[src/rtl/alu_operand_skid.sv]
// ID/EX operand skid buffer: two-slot valid/ready register in front of the alu.
// Build option ALU_OPERAND_FWD_EN adds write-back forwarding into held operands.
module alu_operand_skid #(
  parameter int n  = 32,
  parameter int RW = 5
) (
  input  logic          clk,
  input  logic          rst_n,
  input  logic          flush,
  input  logic          in_valid,
  output logic          in_ready,
  input  logic [n-1:0]  in_A,
  input  logic [n-1:0]  in_B,
  input  logic [3:0]    in_aluControl,
  input  logic [RW-1:0] in_rd,
  input  logic [RW-1:0] in_rs1,
  input  logic [RW-1:0] in_rs2,
`ifdef ALU_OPERAND_FWD_EN
  input  logic          wb_valid,
  input  logic [RW-1:0] wb_rd,
  input  logic [n-1:0]  wb_data,
`endif
  output logic          out_valid,
  input  logic          out_ready,
  output logic [n-1:0]  A,
  output logic [n-1:0]  B,
  output logic [3:0]    aluControl,
  output logic [RW-1:0] rd
);

  typedef enum logic [1:0] {
    EMPTY   = 2'd0,
    FULL    = 2'd1,
    SKIDDED = 2'd2
  } state_t;

  typedef struct packed {
    logic [n-1:0]  a;
    logic [n-1:0]  b;
    logic [3:0]    op;
    logic [RW-1:0] rd;
`ifdef ALU_OPERAND_FWD_EN
    logic [RW-1:0] rs1;
    logic [RW-1:0] rs2;
`endif
  } pay_t;

  state_t state, state_nx;
  pay_t   out_q, skid_q, in_p;
  logic   in_fire, out_fire;
  logic   ld_in, ld_skid, skid_ld;

`ifdef ALU_OPERAND_FWD_EN
  assign in_p = '{a: in_A, b: in_B, op: in_aluControl,
                  rd: in_rd, rs1: in_rs1, rs2: in_rs2};

  // x0 never forwards: it is hardwired zero
  function automatic pay_t fwd(input pay_t p);
    pay_t r;
    r = p;
    if (wb_valid && wb_rd != '0) begin
      if (p.rs1 == wb_rd) r.a = wb_data;
      if (p.rs2 == wb_rd) r.b = wb_data;
    end
    return r;
  endfunction
`else
  assign in_p = '{a: in_A, b: in_B, op: in_aluControl, rd: in_rd};

  logic unused_rs;
  assign unused_rs = ^{in_rs1, in_rs2};

  function automatic pay_t fwd(input pay_t p);
    return p;
  endfunction
`endif

  always_ff @(posedge clk or negedge rst_n) begin
    if (!rst_n) state <= EMPTY;
    else        state <= state_nx;
  end

  always_comb begin
    state_nx = state;
    ld_in    = 1'b0;
    ld_skid  = 1'b0;
    skid_ld  = 1'b0;
    unique case (state)
      EMPTY: begin
        if (in_fire) begin
          state_nx = FULL;
          ld_in    = 1'b1;
        end
      end
      FULL: begin
        if (in_fire && out_fire) begin
          ld_in    = 1'b1;
        end else if (in_fire) begin
          state_nx = SKIDDED;
          skid_ld  = 1'b1;
        end else if (out_fire) begin
          state_nx = EMPTY;
        end
      end
      SKIDDED: begin
        if (out_fire) begin
          state_nx = FULL;
          ld_skid  = 1'b1;
        end
      end
      default: state_nx = EMPTY;
    endcase
    if (flush) begin
      state_nx = EMPTY;
      ld_in    = 1'b0;
      ld_skid  = 1'b0;
      skid_ld  = 1'b0;
    end
  end

  // handshake flags come from the state flops only
  always_comb begin
    out_valid = (state != EMPTY);
    in_ready  = (state != SKIDDED);
    in_fire   = in_valid & in_ready;
    out_fire  = out_valid & out_ready;
  end

  always_ff @(posedge clk or negedge rst_n) begin
    if (!rst_n) begin
      out_q  <= '0;
      skid_q <= '0;
    end else begin
      unique case (1'b1)
        ld_in:   out_q <= fwd(in_p);
        ld_skid: out_q <= fwd(skid_q);
        default: out_q <= fwd(out_q);
      endcase
      if (skid_ld) skid_q <= fwd(in_p);
      else         skid_q <= fwd(skid_q);
    end
  end

  assign A          = out_q.a;
  assign B          = out_q.b;
  assign aluControl = out_q.op;
  assign rd         = out_q.rd;

endmodule

[config.mk]
export PLATFORM = ihp-sg13g2
export DESIGN_NAME = alu_operand_skid
export DESIGN_NICKNAME = d
export VERILOG_FILES = /design/src/rtl/alu_operand_skid.sv
export SDC_FILE = /design/constraint.sdc
export NUM_CORES = 1
export LEC_CHECK = 0
export ABC_AREA = 1
export BUFFER_PORTS_ARGS = -buffer_cell sg13g2_buf_2
export CAP_MARGIN = 20
export CELL_PAD_IN_SITES_DETAIL_PLACEMENT = 0
export CELL_PAD_IN_SITES_GLOBAL_PLACEMENT = 1
export CORE_UTILIZATION = 48
export CTS_BUF_LIST = sg13g2_buf_2 sg13g2_buf_4 sg13g2_buf_8
export DETAILED_ROUTE_END_ITERATION = 8
export GPL_TIMING_DRIVEN = 0
export HOLD_SLACK_MARGIN = 0.02
export PLACE_DENSITY_LB_ADDON = 0.25
export SYNTH_ARGS = -nofsm -noshare
export SYNTH_HDL_FRONTEND = slang
export SYNTH_SLANG_ARGS = --single-unit
[constraint.sdc]
create_clock -name clk -period 3.1 [get_ports clk]
set_input_delay 0.31 -clock clk [delete_from_list [all_inputs] [get_ports clk]]
set_output_delay 0.31 -clock clk [all_outputs]
set_load 0.01 [all_outputs]
== Word level (Yosys, flattened, before mapping) ==
Index checks and enable logic that the tools add are counted.

* Equality and inequality tests: 7
* Mux-type cells: 18
* Bitwise gates (word level): 2
* Reductions and logical operators: 5

{| class="wikitable"
|+ Operator list
! kind !! count
|-
| one-hot mux 73 bit (2 select lines) || 1
|-
| 2-to-1 mux 2 bit || 6
|-
| 2-to-1 mux 1 bit || 9
|-
| != test 3 bit (second input constant) || 3
|-
| one-hot mux 2 bit (3 select lines) || 1
|-
| != test 4 bit (second input constant) || 1
|-
| AND reduction 4 bit || 1
|-
| nonzero test 2 bit || 2
|-
| bitwise AND 1 bit || 2
|-
| equality test 2 x 1 -> 1 bit (second input constant) || 1
|-
| equality test 2 bit (second input constant) || 1
|-
| zero test 2 bit || 1
|-
| != test 2 bit (second input constant) || 1
|-
| one-hot mux 1 bit (2 select lines) || 1
|-
| logical AND 1 bit || 1
|}

* Word-level logic and storage cells: 41
* Register bits: 148
* Bits of input ports: 88

== Logic depth before layout (Yosys ltp) ==
Gate-level depths: netlist (run 1).

* Depth in word-level cells: 7
* Mapped depth: 11

== Least setup slack after synthesis (run 1) ==
OpenSTA, ideal clock, no wires.

* Path type: input to register
* Start point: in in_valid
* End point: reg out_q, in the netlist B[11]
* Setup slack: 2.036 ns
* Data required time: 2.980 ns
* Stages on the path: 10
* Path buffers: 4
* Arrival time: 0.943 ns
* Setup time: 0.120 ns
* Cells stage by stage: inv_1 nor3_2 nand2b_2 buf_8 nand2_2 buf_8 buf_16 buf_16 nor2_2 a21oi_2

* Longest elaborated chain between the ends: 6

{| class="wikitable"
|+ Ends and longest elaborated chain
! what !! line !! source
|-
| start, declared || 10 || <nowiki>input logic in_valid,</nowiki>
|-
| bitwise AND 1 bit (*) || 125 || <nowiki>in_fire = in_valid & in_ready;</nowiki>
|-
| logical AND 1 bit || 96 || <nowiki>if (in_fire && out_fire) begin</nowiki>
|-
| 2-to-1 mux 1 bit || 96 ||
|-
| one-hot mux 1 bit (2 select lines) (*) || 88 || <nowiki>unique case (state)</nowiki>
|-
| 2-to-1 mux 1 bit (*) || 113 || <nowiki>if (flush) begin</nowiki>
|-
| one-hot mux 73 bit (2 select lines) / nonzero test 2 bit (equally long branches) || -- ||
|-
| end signal, assigned || 135 || <nowiki>ld_in: out_q <= fwd(in_p);</nowiki>
|-
| end signal, assigned || 136 || <nowiki>ld_skid: out_q <= fwd(skid_q);</nowiki>
|-
| end signal, assigned || 137 || <nowiki>default: out_q <= fwd(out_q);</nowiki>
|-
| end, declared || 49 || <nowiki>pay_t out_q, skid_q, in_p;</nowiki>
|}

Mark *: on every way between the ends. The rest lies on a longest branch, timed or not.
A chain may end at the register's enable or synchronous reset.

== Worst setup path in the final report (run 1) ==
* Start point: reg state[1]
* End point: reg out_q, in the netlist B[21]

* Longest elaborated chain between the ends: 7

{| class="wikitable"
|+ Ends and longest elaborated chain
! what !! line !! source
|-
| start, declared || 48 || <nowiki>state_t state, state_nx;</nowiki>
|-
| start signal, assigned || 80 || <nowiki>else state <= state_nx;</nowiki>
|-
| != test 2 bit / nonzero test 2 bit (equally long branches) || 124, 123 ||
|-
| bitwise AND 1 bit (on tied branches) || 125, 126 ||
|-
| logical AND 1 bit || 96 ||
|-
| 2-to-1 mux 1 bit || 96 ||
|-
| one-hot mux 1 bit (2 select lines) || 88 ||
|-
| 2-to-1 mux 1 bit || 113 ||
|-
| one-hot mux 73 bit (2 select lines) / nonzero test 2 bit (equally long branches) || -- ||
|}

Several ways; a longest one is shown, not always the timed one.

==> Implementation_results.wiki, run 1 <==
{| class="wikitable"
! Metric !! Value
|-
| Global placer's final weighted congestion || 0.543
|-
| Share of the synthesized netlist area taken by xor and xnor gates || 0
|-
| Worst Hold Class || in -> reg
|-
| Num tapcells || 0
|-
| Full die area || just under 40000 µm²
|-
| Violated checks || max-fanout violations
|-
| Number of violations of the max-capacitance limit || 0
|-
| Maximum net fanout on the critical path || 8
|-
| Post-Synthesis Net Count || ~850
|-
| Count of synthesis-stage warnings from yosys || 1
|-
| Clock network latency to the later pin of the worst-skew pair || between 300 and 400 ps
|-
| Fillcell total || between 1000 and 1500
|-
| Hold Path Origin || in_A[16]
|-
| Port Buffers || 152
|-
| Highest clock rate || 479 MHz
|-
| Startpoint types || flop
|-
| Largest family of logic cells by synthesized area || simple AND/OR/NAND/NOR gates
|-
| Count of pins on the block boundary || 163
|-
| Clock Sinks || about 150
|-
| Clock-pin slew on the worst setup and hold paths || 30 ps
|-
| Chip Width || 198 µm
|-
| Total Nets Final || 1131
|-
| Residual antenna-violating net count after detailed routing || 0
|-
| Hold buffer count at CTS || 0
|-
| Global-route wire length before repair || 43800 µm
|-
| Fraction of power spent switching nets || 0.200
|-
| DRC violations left || 0
|-
| Cells on worst reg2reg path || 13
|-
| Register bit count reported by yosys || 148
|-
| Period utilization || 0.674
|-
| Arrival time reported for the critical path endpoint || 2260 ps
|-
| Least-Margin Pin Slew || roughly 540 ps
|-
| Area of combinational cells with multiple inputs || between 4000 and 5000 µm²
|-
| Logic pwr share || 0.126
|-
| Cells traversed along the worst timing path || buf_8 > nand2_1 > inv_1 > nand2_1 > buf_8 > buf_1 > nand2_2 > buf_8 > buf_16 > buf_1 > buf_8 > buf_1 > a21oi_2
|-
| RSZ-0062 raised after global routing || false
|-
| Clock tree from TritonCTS || built
|-
| Metal3 wire length || roughly 13000 µm
|-
| Top cell type's share of synthesized area || 0.565
|-
| Unique cell type count in the Yosys netlist || 20
|-
| Routed wire length on Metal4 || 342 µm
|-
| Syn_area_per_cell || 16.8 µm²
|-
| Wire length reported by the detailed router || 28000 µm
|-
| Compound-cell area share of the yosys netlist || 0.149
|-
| Clock power share || 0.303
|-
| Leading cell types by total area after synthesis || dfrbpq_1 (57%), nand2_1 (8.9%), o21ai_1 (8.6%), inv_1 (3.3%), a21oi_1 (3.3%)
|-
| Worst rel slew slack || 0.785
|-
| CTS Buffer Depth || 3
|-
| Internal Dissipation || 0.00474 W
|-
| Sum of negative setup slack || 0 ps
|-
| Starting utilization of the core area || 0.495
|-
| Crit Path Category || reg -> reg
|-
| Gr usage total || 0.0963
|-
| Type of element capturing the critical path || flop
|-
| H-tree lvl count || 5
|-
| Simple-gate portion of the synthesized area || 0.183
|-
| Total of cells resized after clock tree synthesis || 0
|-
| Pins over their fanout limit || 1
|-
| Final slew viol count || 0
|-
| Chip height || ~200 µm
|-
| Top Layer Used || Metal5
|-
| Sequential Power Share || 0.572
|-
| Cell area after synthesis || 12800 µm²
|-
| Cell type contributing the most total cell area after synthesis || dfrbpq_1
|-
| Wire per inst || 26.6 µm
|-
| CP dominant cell by count || buf_8
|-
| Launch instance of the worst register-to-register path || state[1]$_DFFE_PN0P_
|-
| Antenna fix cells || 0
|-
| Register-to-register setup slack || about 1000 ps
|-
| Ratio of cells with drive above 1 in the final layout || 0.308
|-
| Worst Hold Depth || 3
|-
| Portion of netlist area occupied by mux cells || 0
|-
| Core outline area || around 26000 µm²
|-
| Cell Rows || 42
|-
| Maximum number of pins on one net before global-route repair || 17
|-
| Final HPWL DP || 21800 µm
|-
| Crit path required time || 3270 ps
|-
| Clock Skew || between 9 and 10 ps
|-
| Net Sw Power || 0.00119 W
|-
| Initial antenna violation count || 0
|-
| Destination of the worst register-to-register timing path || B[21]$_DFFE_PN0P_
|-
| Root buffer cell || buf_8
|-
| Sum of internal, switching and leakage power || just under 0.006 W
|-
| Sequential cell area fraction in the yosys report || 0.565
|-
| Area growth, synth to finish || 24.5%
|-
| Result of the run || finished with violations
|-
| Wire length on Metal2 || 14600 µm
|-
| Crit path largest cell delay || 420 ps
|-
| Power per cell area || 371 nW/µm²
|-
| Number of buffers inserted during clock tree synthesis || 49
|-
| Number of vias per cell || ~5.7
|-
| Total number of vias || 5999
|-
| Sequential cell area || 7250 µm²
|-
| Peak VDD IR || 0.00508 V
|-
| Iteration-0 DRC count of the detailed router || between 200 and 300
|-
| Period minus WS final || 2090 ps
|-
| Count of buffers added by post-CTS timing repair for setup || 0
|-
| Setup violation total in the final timing report || 0
|-
| Critical-path cell with the highest stage delay || buf_1
|-
| Post-synthesis cell count || 765
|-
| Vias in the first global route || 6533
|-
| Sum of overflow across all layers after global routing || 0
|-
| Number of hold-slack violations in the final timing report || 0
|-
| Static Leak || 734 nW
|-
| Drt pass-1 iters || 4
|-
| WHS Endpoint || skid_q[57]$_DFFE_PN0P_
|}
==> power groups by stage <==
stage / sequential [W] / clock (W) / combinational [W]
after global placement: 0.00340 / 0 / 0.000703
after global routing: 0.00342 / 0.00190 / 0.000838
after detailed placement: 0.00341 / 0 / 0.000749
final: 0.00339 / 0.00179 / 0.000745
after CTS: 0.00339 / 0.00180 / 0.000755
after floorplan: 0.00341 / 0 / 0.000386
==> cell usage in the layout, fill, tap and decap left out <==
| cell type | n |
|---|---|
| buf_16 | 7 |
| inv_2 | 1 |
| buf_2 | 175 |
| nand2b_2 | 1 |
| buf_8 | 56 |
| nand2b_1 | 1 |
| a21oi_1 | 46 |
| nand3_1 | 29 |
| nor2_1 | 56 |
| buf_1 | 80 |
| nor2_2 | 21 |
| nor3_2 | 1 |
| o21ai_1 | 121 |
| dfrbpq_1 | 148 |
| nand4_1 | 1 |
| a21oi_2 | 27 |
| buf_4 | 11 |
| nand2_1 | 157 |
| nand2_2 | 24 |
| inv_1 | 90 |
==> cell usage after synthesis <==
library cell  instances
buf_4                11
nand2_2              24
dfrbpq_1            148
buf_1                 5
nor3_2                1
inv_1                78
o21ai_1             121
nand4_1               1
nand2b_1              1
buf_16                7
buf_2                23
nor2_1               56
nand2b_2              1
nor2_2               21
inv_2                 1
nand3_1              29
a21oi_2              27
nand2_1             157
buf_8                 7
a21oi_1              46
==> metal layers <==
metal | global-route usage | vias to the layer above
Metal3 | 0.162 | 79
Metal1 | - | 3131
Metal5 | 0 | -
Metal4 | 0.000337 | 2
Metal2 | 0.229 | 2787
==> logic make-up (layout without fill, tap and decap cells) <==
logic type             after synthesis  count (layout)
buffers and inverters              132             420
and+or+nand+nor                    291             291
DFF                                148             148
AOI/OAI and AO/OA                  194             194
==> critical path, delay by kind of cell, from the launching register on <==
family	cells	cell delay, ps
buffers and inverters	9	1460
and+or+nand+nor	3	190
AOI/OAI and AO/OA	1	120
DFF	1	180
==> metrics by stage <==
| stage | cell area, µm² | std cells | worst slack, ps | util | hold WS, ps |
|---|---|---|---|---|---|
| 6_report | 16000 | 1053 | 1010 | 0.616 | 193 |
| 5_1_grt | 16000 | 1053 | 813 | 0.616 | 162 |
| 4_1_cts | 16000 | 1053 | 992 | 0.616 | 172 |
| 3_5_place_dp | 14700 | 992 | 855 | 0.569 | 283 |
| 3_3_place_gp | 14200 | 917 | 747 | 0.548 | 280 |
| 2_1_floorplan | 12800 | 765 | 2040 | - | 270 |
==> sequential cells by signal, indices dropped and copies added (netlist names) <==
name and cells:
A 32, B 32, aluControl 4, rd 5, skid_q 73, state 2
==> final cells by class <==
| cell class | instances | share of cell area |
|---|---|---|
| inverters | 79 | 0.0270 |
| plain buffers | 53 | 0.0556 |
| repair buffers | 227 | 0.120 |
| flip-flops and latches | 148 | 0.454 |
| multi-input cells | 485 | 0.267 |
| clock inverters | 12 | 0.00409 |
| clock buffers | 49 | 0.0724 |
==> how the worst max path moves through the flow <==
stage	from	endpoint	slack, ps
2_1_floorplan	in_valid	B[11]$_DFFE_PN0P_	2040
3_3_place_gp	rst_n	A[25]$_DFFE_PN0P_	750
3_5_place_dp	flush	B[27]$_DFFE_PN0P_	850
4_1_cts	state[0]$_DFFE_PN0P_	B[21]$_DFFE_PN0P_	990
5_1_grt	state[1]$_DFFE_PN0P_	A[28]$_DFFE_PN0P_	810
6_report	state[1]$_DFFE_PN0P_	B[21]$_DFFE_PN0P_	1010
(Power assumes the default switching activity.)
==> run 2, diff against run 1 <==
--- a/config.mk
+++ b/config.mk
@@ -10,7 +10,7 @@
 export CAP_MARGIN = 20
 export CELL_PAD_IN_SITES_DETAIL_PLACEMENT = 0
 export CELL_PAD_IN_SITES_GLOBAL_PLACEMENT = 1
-export CORE_UTILIZATION = 48
+export CORE_UTILIZATION = 40
 export CTS_BUF_LIST = sg13g2_buf_2 sg13g2_buf_4 sg13g2_buf_8
 export DETAILED_ROUTE_END_ITERATION = 8
 export GPL_TIMING_DRIVEN = 0
==> constraint.sdc (replaced) <==
create_clock -name clk -period 1.9 [get_ports clk]
set_input_delay 0.19 -clock clk [delete_from_list [all_inputs] [get_ports clk]]
set_output_delay 0.19 -clock clk [all_outputs]
set_load 0.01 [all_outputs]
==> Implementation_results.wiki, run 2 (synthesis gave the netlist of run 1 again) <==
{| class="wikitable"
! Metric !! Value
|-
| Result of the run || finished with violations
|-
| Violated checks || max-fanout violations
|-
| Period minus WS final || 1710 ps (-374 ps)
|-
| Gr usage total || 0.0854 (-0.0109)
|-
| Port Buffers || 152 (unchanged)
|-
| Crit Path Category || reg -> reg
|-
| Maximum number of pins on one net before global-route repair || 17 (unchanged)
|-
| Number of buffers inserted during clock tree synthesis || 49 (unchanged)
|-
| Cell count along the critical path || 14 (+1)
|-
| Wire per inst || 27.5 µm (+3.5%)
|-
| Final HPWL DP || 22300 µm (+2.6%)
|-
| DRC violations left || 0 (unchanged)
|-
| Static Leak || 1090 nW (+48%)
|-
| Number of hold-slack violations in the final timing report || 0 (unchanged)
|-
| Hold buffer count at CTS || 0 (unchanged)
|-
| Vias in the first global route || 6524 (-0.14%)
|-
| Initial antenna violation count || 0 (unchanged)
|-
| Global placer's final weighted congestion || 0.521 (-4.1%)
|-
| Destination of the worst register-to-register timing path || B[16]$_DFFE_PN0P_
|-
| Total number of vias || 5933 (-1.1%)
|-
| Clock-pin slew on the worst setup and hold paths || 30 ps (about the same)
|-
| Num tapcells || 0 (unchanged)
|-
| Type of element capturing the critical path || flop
|-
| Clock Sinks || 148 (unchanged)
|-
| Non-filler instance count after layout || 1055 (+0.19%)
|-
| Crit path required time || 2080 ps (-1190 ps)
|-
| Final slew viol count || 0 (unchanged)
|-
| Number of violations of the max-capacitance limit || 0 (unchanged)
|-
| Global-route wire length before repair || 44500 µm (+1.6%)
|-
| Fraction of power spent switching nets || 0.199 (-0.00151)
|-
| Number of vias per cell || 5.62 (-1.3%)
|-
| Clock power share || 0.303 (about the same)
|-
| Most common cell after layout, fill and taps aside || buf_2
|-
| Crit path largest cell delay || 220 ps (-200 ps)
|-
| Root buffer cell || buf_8
|-
| Highest clock rate || 583 MHz (+22%)
|-
| Peak VDD IR || 0.0110 V (+120%)
|-
| Iteration-0 DRC count of the detailed router || 168 (-39%)
|-
| Antenna fix cells || 0 (unchanged)
|-
| Internal Dissipation || 0.00773 W (+63%)
|-
| Fillcell total || 1878 (+36%)
|-
| WP buf/inv || 9 (unchanged)
|-
| Period utilization || 0.902 (+0.229)
|-
| Sum of overflow across all layers after global routing || 0 (unchanged)
|-
| Cells traversed along the worst timing path || buf_8 > nand2_1 > inv_1 > nand2_1 > buf_8 > buf_1 > nand2_2 > buf_8 > buf_16 > buf_4 > buf_16 > buf_1 > nor2_2 > a21oi_2
|-
| Worst hold slack after final layout || 69.0 ps (-124 ps)
|-
| Sequential Power Share || 0.572 (about the same)
|-
| Residual antenna-violating net count after detailed routing || 0 (unchanged)
|-
| Cell Rows || 47 (+12%)
|-
| Pins over their fanout limit || 1 (unchanged)
|-
| Least-Margin Pin Slew || 284 ps (-255 ps)
|-
| Ratio of cells with drive above 1 in the final layout || 0.314 (+0.00605)
|-
| Critical-path cell with the highest stage delay || buf_1
|-
| Launching element of the worst setup path || state[1]$_DFFE_PN0P_
|-
| Chip Width || 214 µm (+7.9%)
|-
| H-tree lvl count || 5 (unchanged)
|-
| Register-to-register setup slack || 190 ps (-830 ps)
|-
| Core outline area || 31700 µm² (+22%)
|-
| Cells on worst reg2reg path || 14 (+1)
|-
| Count of buffers added by post-CTS timing repair for setup || 0 (unchanged)
|-
| Power per cell area || 603 nW/µm² (+63%)
|-
| Setup violation total in the final timing report || 0 (unchanged)
|-
| Maximum net fanout on the critical path || 8 (unchanged)
|-
| CP dominant cell by count || buf_8
|-
| Top Family by Delay on Critical Path || buffers and inverters
|-
| Sum of negative setup slack || 0 ps (unchanged)
|-
| Logic pwr share || 0.125 (about the same)
|-
| Count of pins on the block boundary || 163 (unchanged)
|-
| Arrival time reported for the critical path endpoint || 1890 ps (-370 ps)
|-
| Chip height || 214 µm (+7.9%)
|-
| Register with the highest flop count || skid_q
|-
| Highest-count cells in the layout ignoring fill and taps || buf_2 (181), nand2_1 (157), dfrbpq_1 (148)
|-
| Starting utilization of the core area || 0.404 (-0.0907)
|-
| Wire length reported by the detailed router || 29000 µm (+3.7%)
|-
| Launch instance of the worst register-to-register path || state[1]$_DFFE_PN0P_
|-
| Worst rel slew slack || 0.887 (+0.102)
|-
| Capturing instance or port of the critical path || B[16]$_DFFE_PN0P_
|-
| Full die area || 45800 µm² (+16%)
|-
| Total Nets Final || 1133 (+0.18%)
|-
| Number of flip-flops under the largest register name || 73 (unchanged)
|-
| DP Cell Count || 994 (+0.20%)
|-
| CTS Buffer Depth || 3 (unchanged)
|-
| Drt pass-1 iters || 4 (unchanged)
|-
| RSZ-0062 raised after global routing || false
|-
| Clock tree from TritonCTS || built
|-
| Net Sw Power || 0.00192 W (+62%)
|-
| Clock network latency to the later pin of the worst-skew pair || 300 ps (about the same)
|-
| Clock Skew || 4.51 ps (-5.27 ps)
|-
| Area growth, synth to finish || 24.8%
|-
| Worst Hold Class || in -> reg
|-
| Startpoint types || flop
|}
[run 2: worst min-delay path: stages]
cell and delay, ps:
buf_2 60, nor2_1 60, a21oi_1 30
[run 2: cell type report]
type / count / area [µm²] / area share
multi-input cells: 485 / 4260 / 0.266
flip-flops and latches: 148 / 7250 / 0.453
inverters: 79 / 432 / 0.0270
repair buffers: 229 / 1960 / 0.122
clock inverters: 12 / 65.3 / 0.00408
plain buffers: 53 / 887 / 0.0554
clock buffers: 49 / 1160 / 0.0722
[run 2: power by group through the flow]
stage	registers, W	logic (W)	clock network [W]
2_1_floorplan	0.00556	0.000630	0
3_3_place_gp	0.00556	0.00116	0
3_5_place_dp	0.00554	0.00123	0
4_1_cts	0.00552	0.00123	0.00295
5_1_grt	0.00557	0.00136	0.00309
6_report	0.00552	0.00121	0.00292
[run 2: how the worst min path moves through the flow]
stage,start,to,depth (start not counted)
global placement,skid_q[38]$_DFFE_PN0P_,skid_q[38]$_DFFE_PN0P_,2
finish,in_A[16],skid_q[57]$_DFFE_PN0P_,3
detailed placement,skid_q[5]$_DFFE_PN0P_,skid_q[5]$_DFFE_PN0P_,2
floorplan,skid_q[0]$_DFFE_PN0P_,skid_q[0]$_DFFE_PN0P_,2
CTS,in_A[18],skid_q[59]$_DFFE_PN0P_,3
global route,in_A[22],skid_q[63]$_DFFE_PN0P_,3
[run 2: per-layer routing]
layer   vias to the layer above  track usage  wire, µm
Metal1                     3136            -         -
Metal2                     2738        0.200     15200
Metal3                       57        0.146     13600
Metal4                        2            0       210
Metal5                        -            0         2
[run 2: repair_timing]
action / 4_1_cts / 5_1_grt
setup endpoints to repair: 48 / 42
pin swaps: 0 / 0
resized for setup: 4 / 4
[run 2: per-stage QoR]
stage / setup WS [ps] / utilization / power, W / instance area (µm²)
final: 185 / 0.504 / 0.00965 / 16000
after global routing: 9.90 / 0.504 / 0.0100 / 16000
after CTS: 33.5 / 0.504 / 0.00969 / 16000
after detailed placement: -329 / 0.465 / 0.00677 / 14800
after global placement: -457 / 0.448 / 0.00672 / 14200
after floorplan: 911 / - / 0.00619 / 12800
